<file path="src/rtl/percept_unit.sv">
// percept_unit: single-neuron perceptron with a sequential MAC, train-mode update rule and IDLE-only weight preload.
// Define PERCEPT_SAT_EN to make weight/bias updates saturate; otherwise they wrap two's-complement.
module percept_unit #(
  parameter int N_IN     = 4,
  parameter int DATA_W   = 8,
  parameter int W_W      = 8,
  parameter int LR_SHIFT = 0,
  parameter int ACC_W    = DATA_W + W_W + $clog2(N_IN + 1) + 1
) (
  input  logic                          clk,
  input  logic                          rst,
  input  logic                          x_valid,
  input  logic signed [DATA_W-1:0]      x_data,
  output logic                          x_ready,
  input  logic                          train,
  input  logic                          target,
  input  logic                          w_we,
  input  logic [$clog2(N_IN+1)-1:0]     w_addr,
  input  logic signed [W_W-1:0]         w_data,
  output logic                          y_valid,
  output logic                          y,
  output logic signed [ACC_W-1:0]       sum,
  output logic                          updated
);
  localparam int CNT_W  = $clog2(N_IN + 1);
  localparam int IDX_W  = (N_IN > 1) ? $clog2(N_IN) : 1;
  localparam int PROD_W = DATA_W + W_W;
  localparam int UPD_W  = W_W + 2;
  localparam logic [CNT_W-1:0] LAST_IDX = CNT_W'(N_IN - 1);
  localparam logic [CNT_W-1:0] BIAS_IDX = CNT_W'(N_IN);

  typedef enum logic [2:0] {S_IDLE, S_LOAD, S_MAC, S_DECIDE, S_UPDATE, S_DONE} state_e;
  state_e state_q, state_d;

  logic signed [W_W-1:0]    w_q [N_IN];
  logic signed [W_W-1:0]    w_d [N_IN];
  logic signed [DATA_W-1:0] x_q [N_IN];
  logic signed [DATA_W-1:0] x_d [N_IN];
  logic signed [W_W-1:0]    bias_q, bias_d;
  logic signed [ACC_W-1:0]  acc_q, acc_d, sum_q, sum_d;
  logic [CNT_W-1:0]         cnt_q, cnt_d;
  logic train_q, train_d, target_q, target_d, upd_q, upd_d;
  logic y_q, y_d, y_valid_q, y_valid_d, updated_q, updated_d;

  logic                     beat, y_int, mismatch;
  logic [IDX_W-1:0]         idx;
  logic signed [PROD_W-1:0] prod;
  logic signed [DATA_W-1:0] x_sh;
  logic signed [UPD_W-1:0]  w_upd, b_upd;

  function automatic logic signed [W_W-1:0] narrow(input logic signed [UPD_W-1:0] v);
`ifdef PERCEPT_SAT_EN
    if (v[UPD_W-1:W_W-1] != {3{v[UPD_W-1]}})
      return v[UPD_W-1] ? {1'b1, {(W_W-1){1'b0}}} : {1'b0, {(W_W-1){1'b1}}};
    return v[W_W-1:0];
`else
    return W_W'(v);
`endif
  endfunction

  assign beat     = x_valid && x_ready;
  assign idx      = cnt_q[IDX_W-1:0];
  assign y_int    = ~acc_q[ACC_W-1];
  assign mismatch = train_q && (y_int != target_q);
  assign prod     = PROD_W'(w_q[idx]) * PROD_W'(x_q[idx]);
  assign x_sh     = x_q[idx] >>> LR_SHIFT;
  assign w_upd    = target_q ? UPD_W'(w_q[idx]) + UPD_W'(x_sh) : UPD_W'(w_q[idx]) - UPD_W'(x_sh);
  assign b_upd    = target_q ? UPD_W'(bias_q) + UPD_W'(1) : UPD_W'(bias_q) - UPD_W'(1);

  always_ff @(posedge clk or posedge rst) begin
    if (rst) state_q <= S_IDLE;
    else     state_q <= state_d;
  end

  always_comb begin
    state_d = state_q;
    unique case (state_q)
      S_IDLE:   if (beat) state_d = (N_IN == 1) ? S_MAC : S_LOAD;
      S_LOAD:   if (beat && cnt_q == LAST_IDX) state_d = S_MAC;
      S_MAC:    if (cnt_q == LAST_IDX) state_d = S_DECIDE;
      S_DECIDE: state_d = mismatch ? S_UPDATE : S_DONE;
      S_UPDATE: if (cnt_q == BIAS_IDX) state_d = S_DONE;
      S_DONE:   state_d = S_IDLE;
      default:  state_d = S_IDLE;
    endcase
  end

  always_comb begin
    x_ready = (state_q == S_IDLE) || (state_q == S_LOAD);
  end

  // NOTE: every _d starts from its _q so no path through this block can infer a latch.
  always_comb begin
    w_d = w_q;  x_d = x_q;  bias_d = bias_q;  acc_d = acc_q;  cnt_d = cnt_q;
    train_d = train_q;  target_d = target_q;  upd_d = upd_q;
    y_d = y_q;  sum_d = sum_q;  updated_d = updated_q;  y_valid_d = 1'b0;

    // A preload write in the same cycle as the first beat lands before any MAC reads it.
    if (state_q == S_IDLE && w_we) begin
      if (w_addr < BIAS_IDX)       w_d[w_addr[IDX_W-1:0]] = w_data;
      else if (w_addr == BIAS_IDX) bias_d = w_data;
    end

    unique case (state_q)
      S_IDLE: if (beat) begin
        x_d[0]   = x_data;
        train_d  = train;
        target_d = target;
        upd_d    = 1'b0;
        cnt_d    = (N_IN == 1) ? '0 : CNT_W'(1);
      end
      S_LOAD: if (beat) begin
        x_d[idx] = x_data;
        cnt_d    = (cnt_q == LAST_IDX) ? '0 : cnt_q + CNT_W'(1);
      end
      S_MAC: begin
        acc_d = ((cnt_q == '0) ? ACC_W'(bias_q) : acc_q) + ACC_W'(prod);
        cnt_d = (cnt_q == LAST_IDX) ? '0 : cnt_q + CNT_W'(1);
      end
      S_DECIDE: begin
        upd_d = mismatch;
        cnt_d = '0;
      end
      S_UPDATE: begin
        if (cnt_q == BIAS_IDX) begin
          bias_d = narrow(b_upd);
          cnt_d  = '0;
        end else begin
          w_d[idx] = narrow(w_upd);
          cnt_d    = cnt_q + CNT_W'(1);
        end
      end
      S_DONE: begin
        y_valid_d = 1'b1;
        y_d       = y_int;
        sum_d     = acc_q;
        updated_d = upd_q;
      end
      default: ;
    endcase
  end

  // NOTE: sequential state uses non-blocking assignments so all registers update from the same pre-edge values.
  always_ff @(posedge clk or posedge rst) begin
    if (rst) begin
      // NOTE: the weight and input arrays are reset too, since a reset must leave a zero-weight neuron.
      for (int i = 0; i < N_IN; i++) begin
        w_q[i] <= '0;
        x_q[i] <= '0;
      end
      bias_q    <= '0;
      acc_q     <= '0;
      cnt_q     <= '0;
      train_q   <= 1'b0;
      target_q  <= 1'b0;
      upd_q     <= 1'b0;
      y_q       <= 1'b0;
      sum_q     <= '0;
      updated_q <= 1'b0;
      y_valid_q <= 1'b0;
    end else begin
      w_q       <= w_d;
      x_q       <= x_d;
      bias_q    <= bias_d;
      acc_q     <= acc_d;
      cnt_q     <= cnt_d;
      train_q   <= train_d;
      target_q  <= target_d;
      upd_q     <= upd_d;
      y_q       <= y_d;
      sum_q     <= sum_d;
      updated_q <= updated_d;
      y_valid_q <= y_valid_d;
    end
  end

  assign y_valid = y_valid_q;
  assign y       = y_q;
  assign sum     = sum_q;
  assign updated = updated_q;
endmodule

</file>
<file path="config.mk">
export PLATFORM = ihp-sg13g2
export DESIGN_NAME = percept_unit
export DESIGN_NICKNAME = d
export VERILOG_FILES = /design/src/rtl/percept_unit.sv
export SDC_FILE = /design/constraint.sdc
export NUM_CORES = 1
export LEC_CHECK = 0
export BUFFER_PORTS_ARGS = -buffer_cell sg13g2_buf_2
export CAP_MARGIN = 20
export CORE_UTILIZATION = 50
export CTS_BUF_LIST = sg13g2_buf_2
export DETAILED_ROUTE_END_ITERATION = 6
export PLACE_DENSITY = 0.68
export SLEW_MARGIN = 20
export SYNTH_ARGS = -nofsm -noshare
export SYNTH_HDL_FRONTEND = slang
export SYNTH_SLANG_ARGS = --single-unit
</file>
<file path="constraint.sdc">
create_clock -name clk -period 3.6 [get_ports clk]
set_input_delay 0.18 -clock clk [delete_from_list [all_inputs] [get_ports clk]]
set_output_delay 0.18 -clock clk [all_outputs]
set_load 0.02 [all_outputs]
</file>
==> impl_results.html, run 1 <==
<table>
<tr><th>Metric</th><th>Value</th></tr>
<tr><th colspan="2">Clock tree</th></tr>
<tr><td>Buffer depth of the longest clock path</td><td>3</td></tr>
<tr><td>Clock latency of the later-clocked register in the worst-skew pair</td><td>0.47 ns</td></tr>
<tr><td>TritonCTS clock tree</td><td>built</td></tr>
<tr><td>Buffer cell driving the clock tree root</td><td>sg13g2_buf_2</td></tr>
<tr><td>Number of clock buffers inserted by TritonCTS</td><td>49</td></tr>
<tr><td>H-tree depth</td><td>5</td></tr>
<tr><td>Number of clock sinks seen by CTS</td><td>124</td></tr>
<tr><td>Clock slew seen by the registers of the worst setup and hold paths</td><td>0.05 ns</td></tr>
<tr><th colspan="2">Routing</th></tr>
<tr><td>1st-pass router iterations</td><td>4</td></tr>
<tr><td>Routed wirelength normalized by instance count</td><td>25.14 µm</td></tr>
<tr><td>Total Metal3 wirelength after detailed routing</td><td>18.40 mm</td></tr>
<tr><td>Routed Metal2 length</td><td>19.96 mm</td></tr>
<tr><td>Number of vias in the routed layout</td><td>10137</td></tr>
<tr><td>Initial DRC count</td><td>534</td></tr>
<tr><td>Total wire length after detailed routing</td><td>39.94 mm</td></tr>
<tr><td>Number of nets with antenna violations after detailed routing</td><td>0</td></tr>
<tr><td>Wire length on Metal4</td><td>1.582 mm</td></tr>
<tr><td>DRC errors left</td><td>0</td></tr>
<tr><td>Vias per cell</td><td>6.379</td></tr>
<tr><th colspan="2">Final layout</th></tr>
<tr><td>Ratio of cells with drive above 1 in the final layout</td><td>0.08748</td></tr>
<tr><td>Number of fill cells in the layout</td><td>2395</td></tr>
<tr><td>Footprint of the multi-input gates</td><td>12730 µm²</td></tr>
<tr><td>Area delta synth-&gt;final</td><td>3.745%</td></tr>
<tr><td>Nets@finish</td><td>1612</td></tr>
<tr><td>Sequential Area</td><td>6075 µm²</td></tr>
<tr><td>Antenna diode count</td><td>0</td></tr>
<tr><th colspan="2">Synth</th></tr>
<tr><td>Top area cells in the synthesized netlist</td><td>sg13g2_dfrbpq_1, sg13g2_xnor2_1, sg13g2_mux2_1</td></tr>
<tr><td>Main combinational cell family by area after synthesis</td><td>simple AND/OR/NAND/NOR gates</td></tr>
<tr><td>Post-synthesis sequential area ratio</td><td>0.2937</td></tr>
<tr><td>Synthesis-stage register bit count</td><td>124</td></tr>
<tr><td>Library cells used by synthesis</td><td>36</td></tr>
<tr><td>Gate count after technology mapping</td><td>1482</td></tr>
<tr><td>Most used flip-flop cell after synthesis</td><td>sg13g2_dfrbpq_1</td></tr>
<tr><td>Average footprint of a synthesized cell</td><td>13.96 µm²</td></tr>
<tr><td>Most frequently used cell type in the post-synthesis netlist</td><td>sg13g2_nand2_1</td></tr>
<tr><td>Largest area contributor in the synthesized netlist</td><td>sg13g2_dfrbpq_1</td></tr>
<tr><td>Number of synthesis warnings</td><td>1</td></tr>
<tr><td>Cell area after synthesis</td><td>20690 µm²</td></tr>
<tr><td>Post-Synthesis Net Count</td><td>1507</td></tr>
<tr><td>Complex-gate fraction of the synthesized area</td><td>0.1586</td></tr>
<tr><td>Multiplexer share of the synthesized area</td><td>0.1242</td></tr>
<tr><td>Xor and xnor fraction of the mapped netlist area</td><td>0.1256</td></tr>
<tr><td>Top-area cell type share of the netlist area</td><td>0.2937</td></tr>
<tr><td>Commonest cells post-synth</td><td>sg13g2_nand2_1, sg13g2_o21ai_1, sg13g2_xnor2_1, sg13g2_dfrbpq_1, sg13g2_buf_1</td></tr>
<tr><td>Fraction of the mapped netlist area in simple logic gates</td><td>0.2054</td></tr>
<tr><th colspan="2">STA</th></tr>
<tr><td>Final worst path period need</td><td>3.386 ns</td></tr>
<tr><td>Measured slew at the worst slew-check pin</td><td>0.8581 ns</td></tr>
<tr><td>Final-report max-slew violation count</td><td>0</td></tr>
<tr><td>Count of final hold-check violations</td><td>0</td></tr>
<tr><td>Post-Route Skew</td><td>0.04721 ns</td></tr>
<tr><td>Post-route fraction of the period consumed by the critical path</td><td>0.9406</td></tr>
<tr><td>Setup WS post-layout</td><td>0.2140 ns</td></tr>
<tr><td>Pins over their fanout limit</td><td>1</td></tr>
<tr><td>Maximum clock frequency</td><td>295.3 MHz</td></tr>
<tr><td>Total of endpoints with negative setup slack in the final report</td><td>0</td></tr>
<tr><td>Rel. slew slack</td><td>0.6578</td></tr>
<tr><td>Hold WS</td><td>0.09216 ns</td></tr>
<tr><th colspan="2">Floorplanning</th></tr>
<tr><td>Count of boundary I/O pins</td><td>49</td></tr>
<tr><td>Die area</td><td>56830 µm²</td></tr>
<tr><td>Height of the die</td><td>238.4 µm</td></tr>
<tr><td>Inserted tap cell count</td><td>0</td></tr>
<tr><td>Width of the die</td><td>238.4 µm</td></tr>
<tr><td>Initial standard-cell utilization of the core</td><td>0.5085</td></tr>
<tr><td>Core Footprint</td><td>40680 µm²</td></tr>
<tr><td>Row count</td><td>53</td></tr>
<tr><th colspan="2">Critical path</th></tr>
<tr><td>Data arrival time of the critical path</td><td>3.70 ns</td></tr>
<tr><td>Reg-to-Reg End</td><td>acc_q[17]$_DFFE_PP0P_</td></tr>
<tr><td>Start of the worst register-to-register path</td><td>cnt_q[0]$_DFFE_PP0P_</td></tr>
<tr><td>Crit Path Max Fanout</td><td>8</td></tr>
<tr><td>Register-to-register path setup slack</td><td>0.21 ns</td></tr>
<tr><td>Launching element type of the critical path</td><td>flop</td></tr>
<tr><td>Worst reg2reg path depth</td><td>21</td></tr>
<tr><td>Data required time of the critical path</td><td>3.91 ns</td></tr>
<tr><td>Sort of element at the end of the critical path</td><td>flop</td></tr>
<tr><td>Kind of critical path</td><td>flop to flop</td></tr>
<tr><th colspan="2">GRT</th></tr>
<tr><td>Global route overflow</td><td>0</td></tr>
<tr><td>Global-route usage over all layers</td><td>0.09093</td></tr>
<tr><td>Vias in the first global route</td><td>9945</td></tr>
<tr><td>Wire length of the first global-routing pass</td><td>62.31 mm</td></tr>
<tr><td>Pin count of the biggest net entering global routing</td><td>17</td></tr>
<tr><td>Initial antenna violation count</td><td>0</td></tr>
<tr><th colspan="2">Placement</th></tr>
<tr><td>Weighted congestion at the end of routability-driven global placement</td><td>0.4809</td></tr>
<tr><td># port buffers</td><td>48</td></tr>
<tr><td>Setup slack at placement</td><td>0.002696 ns</td></tr>
<tr><td>Detailed Place HPWL</td><td>30.82 mm</td></tr>
<tr><th colspan="2">Run</th></tr>
<tr><td>Maximum Capacitance Violations</td><td>0</td></tr>
<tr><th colspan="2">Run status</th></tr>
<tr><td>Status</td><td>complete, but fails checks</td></tr>
<tr><td>Violated checks</td><td>fanout limit</td></tr>
<tr><th colspan="2">Worst hold path</th></tr>
<tr><td>Hold Crit Class</td><td>input pin to asynchronous set/reset pin</td></tr>
</table>
==> per-layer routing <==
layer   global-route usage  vias up  share of wire
Metal5                   0        -       0.000025
Metal4           0.0009188        2          0.040
Metal3              0.1539      238           0.46
Metal2              0.2149     4613           0.50
Metal1                   -     5284              -
==> how the worst max path moves through the flow <==
stage / start / end / cells after the start
floorplan: cnt_q[0]$_DFFE_PP0P_ / acc_q[17]$_DFFE_PP0P_ / 23
global placement: cnt_q[0]$_DFFE_PP0P_ / acc_q[17]$_DFFE_PP0P_ / 18
detailed placement: cnt_q[1]$_DFFE_PP0P_ / acc_q[17]$_DFFE_PP0P_ / 20
CTS: cnt_q[1]$_DFFE_PP0P_ / acc_q[19]$_DFFE_PP0P_ / 21
global route: cnt_q[1]$_DFFE_PP0P_ / acc_q[19]$_DFFE_PP0P_ / 21
finish: cnt_q[0]$_DFFE_PP0P_ / acc_q[17]$_DFFE_PP0P_ / 21
==> state kept, by name (all words and copies together), names as in the netlist <==
signal,count
acc_q,20
bias_q,8
cnt_q,3
state_q,3
sum,20
target_q,1
train_q,1
upd_q,1
updated,1
w_q,32
x_q,32
y,1
y_valid,1
==> through the flow <==
step | cells | util | setup TNS (ns) | area [µm²]
final | 1589 | 0.5276 | 0 | 21460
after global routing | 1589 | 0.5276 | -0.1419 | 21460
after global placement | 1482 | 0.5005 | 0 | 20360
after CTS | 1554 | 0.5194 | 0 | 21130
after floorplan | 1482 | - | 0 | 20690
after detailed placement | 1482 | 0.5005 | 0 | 20360
==> worst max-delay path: stages (launching register included) <==
cell	delay, ns
sg13g2_dfrbpq_1	0.20
sg13g2_buf_4	0.14
sg13g2_buf_2	0.14
sg13g2_mux4_1	0.32
sg13g2_buf_1	0.13
sg13g2_inv_1	0.09
sg13g2_nor2_1	0.07
sg13g2_o21ai_1	0.14
sg13g2_a21oi_1	0.12
sg13g2_o21ai_1	0.21
sg13g2_a221oi_1	0.16
sg13g2_nor4_2	0.18
sg13g2_xnor2_1	0.16
sg13g2_xor2_1	0.20
sg13g2_a221oi_1	0.15
sg13g2_or3_1	0.20
sg13g2_a21oi_1	0.10
sg13g2_a221oi_1	0.05
sg13g2_buf_2	0.12
sg13g2_o21ai_1	0.18
sg13g2_a21o_1	0.16
sg13g2_nand3_1	0.07
==> kinds of logic (layout without fill, tap and decap cells) <==
| group | after synthesis | in the layout |
|---|---|---|
| AOI/OAI and AO/OA | 335 | 335 |
| and+or+nand+nor | 513 | 513 |
| buffers and inverters | 207 | 314 |
| xor gates and xnor gates | 179 | 179 |
| DFF | 124 | 124 |
| muxes | 124 | 124 |
==> placed cells by master (no fill, tap or decap), drive strengths merged <==
cell type    Yosys  final
a22oi           17     17
o21ai          177    177
nand3           54     54
mux2           108    108
xnor2          139    139
nand3b           1      1
and3             5      5
dlygate4sd3      0     19
nor4             5      5
buf            170    254
or4              3      3
inv             37     41
or3              4      4
nor2            96     96
nor3            23     23
and4             1      1
nand4           11     11
and2            30     30
xor2            40     40
nor2b           28     28
mux4            16     16
nand2b          24     24
a21o            34     34
a221oi          15     15
nand2          201    201
dfrbpq         124    124
or2             27     27
a21oi           92     92
==> area by class of cell <==
type / instances / area share
inverters: 37 / 0.009385
clock inverters: 4 / 0.001015
flip-flops and latches: 124 / 0.2831
clock buffers: 49 / 0.02071
multi-input cells: 1151 / 0.5930
repair buffers: 224 / 0.09283
==> timing repair <==
item                                   in CTS  in global routing
hold buffers                               18                  1
resized for setup                           0                 17
endpoints found under the hold margin      42                  1
pin swaps                                   1                 22
setup endpoints to repair                   2                  8
setup buffers                               1                 34
Power of run 1 is not shown: default switching activity piles up to over one toggle a cycle in this logic, so the estimate is an artifact.
==> run 2, diff against run 1 <==
--- a/config.mk
+++ b/config.mk
@@ -10,7 +10,7 @@
 export CORE_UTILIZATION = 50
 export CTS_BUF_LIST = sg13g2_buf_2
 export DETAILED_ROUTE_END_ITERATION = 6
-export PLACE_DENSITY = 0.68
+export PLACE_DENSITY = 0.71
 export SLEW_MARGIN = 20
 export SYNTH_ARGS = -nofsm -noshare
 export SYNTH_HDL_FRONTEND = slang
==> constraint.sdc (replaced) <==
create_clock -name clk -period 3.03 [get_ports clk]
set_input_delay 0.1515 -clock clk [delete_from_list [all_inputs] [get_ports clk]]
set_output_delay 0.1515 -clock clk [all_outputs]
set_load 0.02 [all_outputs]
==> impl_results.html, run 2 (synthesis gave the netlist of run 1 again) <==
<table>
<tr><th>Metric</th><th>Value</th></tr>
<tr><th colspan="2">Critical path</th></tr>
<tr><td>Data arrival time of the critical path</td><td>3.67 ns (-0.03 ns)</td></tr>
<tr><td>Startpoint of the worst setup timing path</td><td>cnt_q[0]$_DFFE_PP0P_</td></tr>
<tr><td>Start of the worst register-to-register path</td><td>cnt_q[0]$_DFFE_PP0P_</td></tr>
<tr><td>Endpoint of the most critical setup path</td><td>acc_q[18]$_DFFE_PP0P_</td></tr>
<tr><td>Sort of element at the end of the critical path</td><td>flop</td></tr>
<tr><td>Crit Path Max Fanout</td><td>6 (-2)</td></tr>
<tr><td>Reg-to-Reg End</td><td>acc_q[18]$_DFFE_PP0P_</td></tr>
<tr><td>Kind of critical path</td><td>flop to flop</td></tr>
<tr><td>Data required time of the critical path</td><td>3.34 ns (-0.57 ns)</td></tr>
<tr><td>Launching element type of the critical path</td><td>flop</td></tr>
<tr><td>Register-to-register path setup slack</td><td>-0.33 ns (-0.54 ns)</td></tr>
<tr><td>Worst reg2reg path depth</td><td>21 (unchanged)</td></tr>
<tr><th colspan="2">Routing</th></tr>
<tr><td>DRC errors left</td><td>0 (unchanged)</td></tr>
<tr><td>Routed wirelength normalized by instance count</td><td>23.47 µm (-6.6%)</td></tr>
<tr><td>Number of nets with antenna violations after detailed routing</td><td>0 (unchanged)</td></tr>
<tr><td>Initial DRC count</td><td>683 (+28%)</td></tr>
<tr><td>1st-pass router iterations</td><td>6 (+2)</td></tr>
<tr><td>Number of vias in the routed layout</td><td>10948 (+8.0%)</td></tr>
<tr><td>Vias per cell</td><td>6.130 (-3.9%)</td></tr>
<tr><td>Total wire length after detailed routing</td><td>41.92 mm (+5.0%)</td></tr>
<tr><th colspan="2">Final layout</th></tr>
<tr><td>Area delta synth-&gt;final</td><td>11.85%</td></tr>
<tr><td>Non-filler instance count after layout</td><td>1786 (+12%)</td></tr>
<tr><td>Number of fill cells in the layout</td><td>2257 (-5.8%)</td></tr>
<tr><td>Top library cells by usage in the layout, fill and taps aside</td><td>sg13g2_buf_1, sg13g2_nand2_1, sg13g2_o21ai_1</td></tr>
<tr><td>Leading registers by flop count</td><td>w_q (32), x_q (32)</td></tr>
<tr><td>Leading cell type in the layout, fill and taps excluded</td><td>sg13g2_buf_1</td></tr>
<tr><td>Antenna diode count</td><td>0 (unchanged)</td></tr>
<tr><td>Nets@finish</td><td>1809 (+12%)</td></tr>
<tr><td>Ratio of cells with drive above 1 in the final layout</td><td>0.1030 (+0.01555)</td></tr>
<tr><th colspan="2">Clock tree</th></tr>
<tr><td>Buffer cell driving the clock tree root</td><td>sg13g2_buf_2</td></tr>
<tr><td>Clock latency of the later-clocked register in the worst-skew pair</td><td>0.45 ns (-0.02 ns)</td></tr>
<tr><td>Buffer depth of the longest clock path</td><td>3 (unchanged)</td></tr>
<tr><td>Clock slew seen by the registers of the worst setup and hold paths</td><td>0.05 ns (about the same)</td></tr>
<tr><td>TritonCTS clock tree</td><td>built</td></tr>
<tr><td>H-tree depth</td><td>5 (unchanged)</td></tr>
<tr><td>Number of clock buffers inserted by TritonCTS</td><td>49 (unchanged)</td></tr>
<tr><td>Number of clock sinks seen by CTS</td><td>124 (unchanged)</td></tr>
<tr><th colspan="2">STA</th></tr>
<tr><td>Pins over their fanout limit</td><td>1 (unchanged)</td></tr>
<tr><td>Total of endpoints with negative setup slack in the final report</td><td>8 (+8)</td></tr>
<tr><td>Post-route fraction of the period consumed by the critical path</td><td>1.109 (+0.1679)</td></tr>
<tr><td>Final-report max-slew violation count</td><td>0 (unchanged)</td></tr>
<tr><td>Post-Route Skew</td><td>0.03416 ns (-0.01304 ns)</td></tr>
<tr><td>Measured slew at the worst slew-check pin</td><td>0.8521 ns (-0.006015 ns)</td></tr>
<tr><td>Setup WS post-layout</td><td>-0.3288 ns (-0.5428 ns)</td></tr>
<tr><td>Final worst path period need</td><td>3.359 ns (-0.02723 ns)</td></tr>
<tr><td>Maximum clock frequency</td><td>297.7 MHz (+0.81%)</td></tr>
<tr><td>Count of final hold-check violations</td><td>0 (unchanged)</td></tr>
<tr><td>Setup repair after global routing missed its margin</td><td>yes</td></tr>
<tr><td>Rel. slew slack</td><td>0.6602 (+0.002399)</td></tr>
<tr><th colspan="2">Floorplanning</th></tr>
<tr><td>Inserted tap cell count</td><td>0 (unchanged)</td></tr>
<tr><td>Initial standard-cell utilization of the core</td><td>0.5085 (unchanged)</td></tr>
<tr><td>Row count</td><td>53 (unchanged)</td></tr>
<tr><td>Width of the die</td><td>238.4 µm (unchanged)</td></tr>
<tr><td>Count of boundary I/O pins</td><td>49 (unchanged)</td></tr>
<tr><td>Height of the die</td><td>238.4 µm (unchanged)</td></tr>
<tr><td>Die area</td><td>56830 µm² (unchanged)</td></tr>
<tr><td>Core Footprint</td><td>40680 µm² (unchanged)</td></tr>
<tr><th colspan="2">Placement</th></tr>
<tr><td># port buffers</td><td>48 (unchanged)</td></tr>
<tr><td>Detailed Place HPWL</td><td>32.28 mm (+4.7%)</td></tr>
<tr><td>Setup slack at placement</td><td>-0.3050 ns (-0.3077 ns)</td></tr>
<tr><td>Inst Count DP</td><td>1659 (+12%)</td></tr>
<tr><td>Weighted congestion at the end of routability-driven global placement</td><td>0.4877 (+1.4%)</td></tr>
<tr><th colspan="2">GRT</th></tr>
<tr><td>Global-route usage over all layers</td><td>0.09602 (+0.005092)</td></tr>
<tr><td>Global route overflow</td><td>0 (unchanged)</td></tr>
<tr><td>Wire length of the first global-routing pass</td><td>66.33 mm (+6.4%)</td></tr>
<tr><td>Pin count of the biggest net entering global routing</td><td>17 (unchanged)</td></tr>
<tr><td>Initial antenna violation count</td><td>0 (unchanged)</td></tr>
<tr><td>Vias in the first global route</td><td>10607 (+6.7%)</td></tr>
<tr><th colspan="2">Run status</th></tr>
<tr><td>Status</td><td>complete, but fails checks</td></tr>
<tr><td>Violated checks</td><td>fanout limit, setup timing</td></tr>
<tr><th colspan="2">Worst hold path</th></tr>
<tr><td>Hold Crit Class</td><td>input pin to flop</td></tr>
<tr><td>Worst hold path startpoint</td><td>w_addr[1]</td></tr>
<tr><th colspan="2">Run</th></tr>
<tr><td>Maximum Capacitance Violations</td><td>0 (unchanged)</td></tr>
</table>
## run 2: changes by cell type in the layout (fill, tap and decap cells not counted), sizes merged
cell  before  now
buf      254  451
## run 2: per-stage QoR
step	util	TNS (ns)	cell area [µm²]	hold WS [ns]
5_1_grt	0.5688	-4.286	23140	0.05440
2_1_floorplan	-	-0.2981	20700	0.2715
3_3_place_gp	0.5356	-1.064	21790	0.2755
3_5_place_dp	0.5356	-2.279	21790	0.2788
6_report	0.5688	-1.950	23140	0.1019
4_1_cts	0.5603	-0.9668	22790	0.08408
## run 2: critical path, cell delays in order, from the launching register on
cell             delay, ns
sg13g2_dfrbpq_2       0.22
sg13g2_buf_8          0.10
sg13g2_mux4_1         0.30
sg13g2_nor2b_2        0.12
sg13g2_o21ai_1        0.18
sg13g2_xor2_1         0.24
sg13g2_xnor2_1        0.14
sg13g2_nand3_1        0.16
sg13g2_a221oi_1       0.22
sg13g2_buf_1          0.13
sg13g2_nor4_2         0.05
sg13g2_xnor2_1        0.15
sg13g2_nand2b_1       0.13
sg13g2_or4_1          0.27
sg13g2_a221oi_1       0.19
sg13g2_a21oi_2        0.09
sg13g2_a221oi_1       0.09
sg13g2_buf_2          0.13
sg13g2_buf_1          0.08
sg13g2_o21ai_1        0.08
sg13g2_a21o_1         0.13
sg13g2_nand3_1        0.04
## run 2: metal layers
layer	part of all wire	routed length, µm	global-route usage
Metal5	0.000072	3	0
Metal4	0.045	1876	0.003981
Metal3	0.45	18850	0.1559
Metal2	0.51	21200	0.2325
## run 2: worst min-delay path by stage
stage                                      end  slack, ns  depth (start not counted)
after detailed placement    sum[1]$_DFFE_PP0P_       0.28                          2
after global placement           y$_DFFE_PP0P_       0.28                          2
final                         w_q[5]$_DFF_PP0_       0.10                          5
after floorplan           acc_q[2]$_DFFE_PP0P_       0.27                          2
after global routing         w_q[22]$_DFF_PP0_       0.05                          2
after CTS                     w_q[5]$_DFF_PP0_       0.08                          5
## run 2: final cells by class
type                            count  area [µm²]  area share
Clock buffer                       49       444.5     0.01921
Clock inverter                      4       21.77   0.0009410
Inverter                           37       201.4    0.008705
Multi-Input combinational cell   1151       12780      0.5521
Sequential cell                   124        6076      0.2626
Timing Repair Buffer              421        3618      0.1564
## run 2: timing repair
action                                  CTS  global route
hold buffers                             19             0
setup buffers                            24            32
endpoints found under the setup margin   12            15
pin swaps                                24            47
gates resized for setup                  11            29
endpoints found under the hold margin    45             0
Power of run 2 is left out for the same reason.
==> run 3, diff against run 2 <==
--- a/config.mk
+++ b/config.mk
@@ -11,6 +11,7 @@
 export CTS_BUF_LIST = sg13g2_buf_2
 export DETAILED_ROUTE_END_ITERATION = 6
 export PLACE_DENSITY = 0.71
+export RECOVER_POWER = 50
 export SLEW_MARGIN = 20
 export SYNTH_ARGS = -nofsm -noshare
 export SYNTH_HDL_FRONTEND = slang
==> impl_results.html, run 3 (synthesis gave the netlist of run 1 again) <==
<table>
<tr><th>Metric</th><th>Value</th></tr>
<tr><th colspan="2">STA</th></tr>
<tr><td>Total of endpoints with negative setup slack in the final report</td><td>8 (unchanged)</td></tr>
<tr><td>Final worst path period need</td><td>3.375 ns (+0.01616 ns)</td></tr>
<tr><td>Pins over their fanout limit</td><td>1 (unchanged)</td></tr>
<tr><td>Setup repair after global routing missed its margin</td><td>yes</td></tr>
<tr><td>Maximum clock frequency</td><td>296.3 MHz (-0.48%)</td></tr>
<tr><td>Post-route fraction of the period consumed by the critical path</td><td>1.114 (+0.005334)</td></tr>
<tr><td>Measured slew at the worst slew-check pin</td><td>0.8419 ns (-0.01019 ns)</td></tr>
<tr><td>Final-report max-slew violation count</td><td>0 (unchanged)</td></tr>
<tr><td>Setup WS post-layout</td><td>-0.3449 ns (-0.01616 ns)</td></tr>
<tr><td>Aggregate negative setup slack</td><td>-2.065 ns (-0.1150 ns)</td></tr>
<tr><td>Rel. slew slack</td><td>0.6642 (+0.004065)</td></tr>
<tr><td>Post-Route Skew</td><td>0.03306 ns (-0.001105 ns)</td></tr>
<tr><td>Count of final hold-check violations</td><td>0 (unchanged)</td></tr>
<tr><th colspan="2">Clock tree</th></tr>
<tr><td>Buffer cell driving the clock tree root</td><td>sg13g2_buf_2</td></tr>
<tr><td>Clock slew seen by the registers of the worst setup and hold paths</td><td>0.06 ns (about the same)</td></tr>
<tr><td>Number of clock sinks seen by CTS</td><td>124 (unchanged)</td></tr>
<tr><td>TritonCTS clock tree</td><td>built</td></tr>
<tr><td>H-tree depth</td><td>5 (unchanged)</td></tr>
<tr><td>Buffer depth of the longest clock path</td><td>3 (unchanged)</td></tr>
<tr><td>Clock latency of the later-clocked register in the worst-skew pair</td><td>0.44 ns (about the same)</td></tr>
<tr><td>Number of clock buffers inserted by TritonCTS</td><td>49 (unchanged)</td></tr>
<tr><th colspan="2">Final layout</th></tr>
<tr><td>Sequential Area</td><td>6076 µm² (unchanged)</td></tr>
<tr><td>Ratio of cells with drive above 1 in the final layout</td><td>0.09966 (-0.003359)</td></tr>
<tr><td>Antenna diode count</td><td>0 (unchanged)</td></tr>
<tr><td>Area of all placed cells without fillers</td><td>23130 µm² (about the same)</td></tr>
<tr><td>Nets@finish</td><td>1809 (unchanged)</td></tr>
<tr><td>Leading cell type in the layout, fill and taps excluded</td><td>sg13g2_buf_1</td></tr>
<tr><td>Footprint of the multi-input gates</td><td>12780 µm² (unchanged)</td></tr>
<tr><td>Leading registers by flop count</td><td>w_q (32), x_q (32)</td></tr>
<tr><td>Top library cells by usage in the layout, fill and taps aside</td><td>sg13g2_buf_1, sg13g2_nand2_1, sg13g2_o21ai_1</td></tr>
<tr><td>Area delta synth-&gt;final</td><td>11.80% (about the same)</td></tr>
<tr><td>Number of fill cells in the layout</td><td>2259 (+0.089%)</td></tr>
<tr><th colspan="2">Critical path</th></tr>
<tr><td>Slowest stage cell, crit path</td><td>sg13g2_mux4_1</td></tr>
<tr><td>Kind of critical path</td><td>flop to flop</td></tr>
<tr><td>Number of buffers and inverters on the critical path</td><td>4 (unchanged)</td></tr>
<tr><td>Crit Path Max Fanout</td><td>6 (unchanged)</td></tr>
<tr><td>Most common cell on crit path</td><td>sg13g2_a221oi_1</td></tr>
<tr><td>Cell family contributing the most delay on the critical path</td><td>compound AO/OA/AOI/OAI gates</td></tr>
<tr><td>Data required time of the critical path</td><td>3.33 ns (about the same)</td></tr>
<tr><td>Critical path, cell by cell</td><td>buf_8, mux4_1, nor2b_2, o21ai_1, xor2_1, xnor2_1, nand3_1, a221oi_1, buf_1, nor4_2, xnor2_1, nand2b_1, or4_1, a221oi_1, a21oi_2, a221oi_1, buf_2, buf_1, o21ai_1, a21o_1, nand3_1</td></tr>
<tr><td>Register-to-register path setup slack</td><td>-0.34 ns (-0.02 ns)</td></tr>
<tr><td>Sort of element at the end of the critical path</td><td>flop</td></tr>
<tr><td>Launching element type of the critical path</td><td>flop</td></tr>
<tr><td>Max stage delay on crit path</td><td>0.31 ns (about the same)</td></tr>
<tr><td>Data arrival time of the critical path</td><td>3.68 ns (about the same)</td></tr>
<tr><th colspan="2">Routing</th></tr>
<tr><td>Initial DRC count</td><td>703 (+2.9%)</td></tr>
<tr><td>Total wire length after detailed routing</td><td>41.93 mm (about the same)</td></tr>
<tr><td>Number of nets with antenna violations after detailed routing</td><td>0 (unchanged)</td></tr>
<tr><td>Vias per cell</td><td>6.145 (+0.25%)</td></tr>
<tr><td>1st-pass router iterations</td><td>7 (+1)</td></tr>
<tr><td>Number of vias in the routed layout</td><td>10975 (+0.25%)</td></tr>
<tr><td>Routed wirelength normalized by instance count</td><td>23.48 µm (about the same)</td></tr>
<tr><td>DRC errors left</td><td>0 (unchanged)</td></tr>
<tr><th colspan="2">Run status</th></tr>
<tr><td>Violated checks</td><td>fanout limit, setup timing</td></tr>
<tr><td>Status</td><td>complete, but fails checks</td></tr>
<tr><th colspan="2">GRT</th></tr>
<tr><td>Pin count of the biggest net entering global routing</td><td>17 (unchanged)</td></tr>
<tr><td>Metal2 global-route usage</td><td>0.2325 (unchanged)</td></tr>
<tr><td>Vias in the first global route</td><td>10607 (unchanged)</td></tr>
<tr><td>Initial antenna violation count</td><td>0 (unchanged)</td></tr>
<tr><td>Wire length of the first global-routing pass</td><td>66.33 mm (unchanged)</td></tr>
<tr><td>Global route overflow</td><td>0 (unchanged)</td></tr>
<tr><td>Busiest metal layer after global routing</td><td>Metal2</td></tr>
<tr><td>Global routing Metal3 resource utilization</td><td>0.1559 (unchanged)</td></tr>
<tr><td>Global-route usage over all layers</td><td>0.09602 (unchanged)</td></tr>
<tr><td>Metal4 capacity usage during global routing</td><td>0.003981 (unchanged)</td></tr>
<tr><th colspan="2">Floorplanning</th></tr>
<tr><td>Width of the die</td><td>238.4 µm (unchanged)</td></tr>
<tr><td>Height of the die</td><td>238.4 µm (unchanged)</td></tr>
<tr><td>Count of boundary I/O pins</td><td>49 (unchanged)</td></tr>
<tr><td>Core Footprint</td><td>40680 µm² (unchanged)</td></tr>
<tr><td>Die area</td><td>56830 µm² (unchanged)</td></tr>
<tr><td>Row count</td><td>53 (unchanged)</td></tr>
<tr><td>Inserted tap cell count</td><td>0 (unchanged)</td></tr>
<tr><td>Initial standard-cell utilization of the core</td><td>0.5085 (unchanged)</td></tr>
<tr><th colspan="2">Run</th></tr>
<tr><td>Maximum Capacitance Violations</td><td>0 (unchanged)</td></tr>
<tr><th colspan="2">Placement</th></tr>
<tr><td>Detailed Place HPWL</td><td>32.28 mm (unchanged)</td></tr>
<tr><td>Placed cell area</td><td>21790 µm² (unchanged)</td></tr>
<tr><td>Weighted congestion at the end of routability-driven global placement</td><td>0.4877 (unchanged)</td></tr>
<tr><td># port buffers</td><td>48 (unchanged)</td></tr>
<tr><th colspan="2">Worst hold path</th></tr>
<tr><td>Hold Crit Class</td><td>input pin to asynchronous set/reset pin</td></tr>
</table>
-- run 3: cell count changes in the layout (fill, tap and decap cells not counted) --
cell	previous run	this run
sg13g2_buf_1	295	301
sg13g2_buf_2	140	134
-- run 3: final timing paths --
kind                                      start               endpoint  depth (start not counted)
setup / recovery           cnt_q[0]$_DFFE_PP0P_  acc_q[18]$_DFFE_PP0P_                         21
hold / removal                              rst      w_q[22]$_DFF_PP0_                          2
setup reg to reg           cnt_q[0]$_DFFE_PP0P_  acc_q[18]$_DFFE_PP0P_                         21
hold reg to reg              sum[1]$_DFFE_PP0P_     sum[1]$_DFFE_PP0P_                          2
max in group asynchronous                   rst   acc_q[1]$_DFFE_PP0P_                          5
min in group clk                      w_addr[1]       w_q[5]$_DFF_PP0_                          5
-- run 3: layer usage --
metal,part of all wire,wire length (µm),vias to the layer above
Metal5,0.00052,22,-
Metal4,0.045,1897,2
Metal2,0.51,21200,4948
Metal3,0.45,18810,341
Metal1,-,-,5684
-- run 3: worst register-to-register path: cells and delay by family, from the launching register on --
family / cells / stage delay [ns]
flip-flops: 1 / 0.22
buffers and inverters: 4 / 0.44
AO/OA/AOI/OAI: 7 / 0.99
multiplexers: 1 / 0.31
AND/OR/NAND/NOR: 6 / 0.78
XOR/XNOR: 3 / 0.53
-- run 3: stage by stage --
| stage | util | setup slack (ns) | hold slack (ns) | instances |
|---|---|---|---|---|
| global route | 0.5685 | -0.5537 | 0.05440 | 1786 |
| global placement | 0.5356 | -0.1726 | 0.2755 | 1659 |
| finish | 0.5685 | -0.3449 | 0.1088 | 1786 |
| detailed placement | 0.5356 | -0.3050 | 0.2788 | 1659 |
| floorplan | - | -0.07933 | 0.2715 | 1482 |
| CTS | 0.5603 | -0.1585 | 0.08408 | 1755 |
-- run 3: final cells by class --
| cell class | instances | area share |
|---|---|---|
| clock inverters | 4 | 0.0009415 |
| repair buffers | 421 | 0.1560 |
| clock buffers | 49 | 0.01922 |
| inverters | 37 | 0.008709 |
| flip-flops and latches | 124 | 0.2627 |
| multi-input cells | 1151 | 0.5524 |
-- run 3: what timing repair did --
| item | 4_1_cts | 5_1_grt |
|---|---|---|
| hold buffers | 19 | 0 |
| gates resized for setup | 11 | 29 |
| pin swaps | 24 | 47 |
| endpoints found under the setup margin | 12 | 15 |
| setup buffers | 24 | 32 |
| endpoints found under the hold margin | 45 | 0 |
Power of run 3 is left out for the same reason.
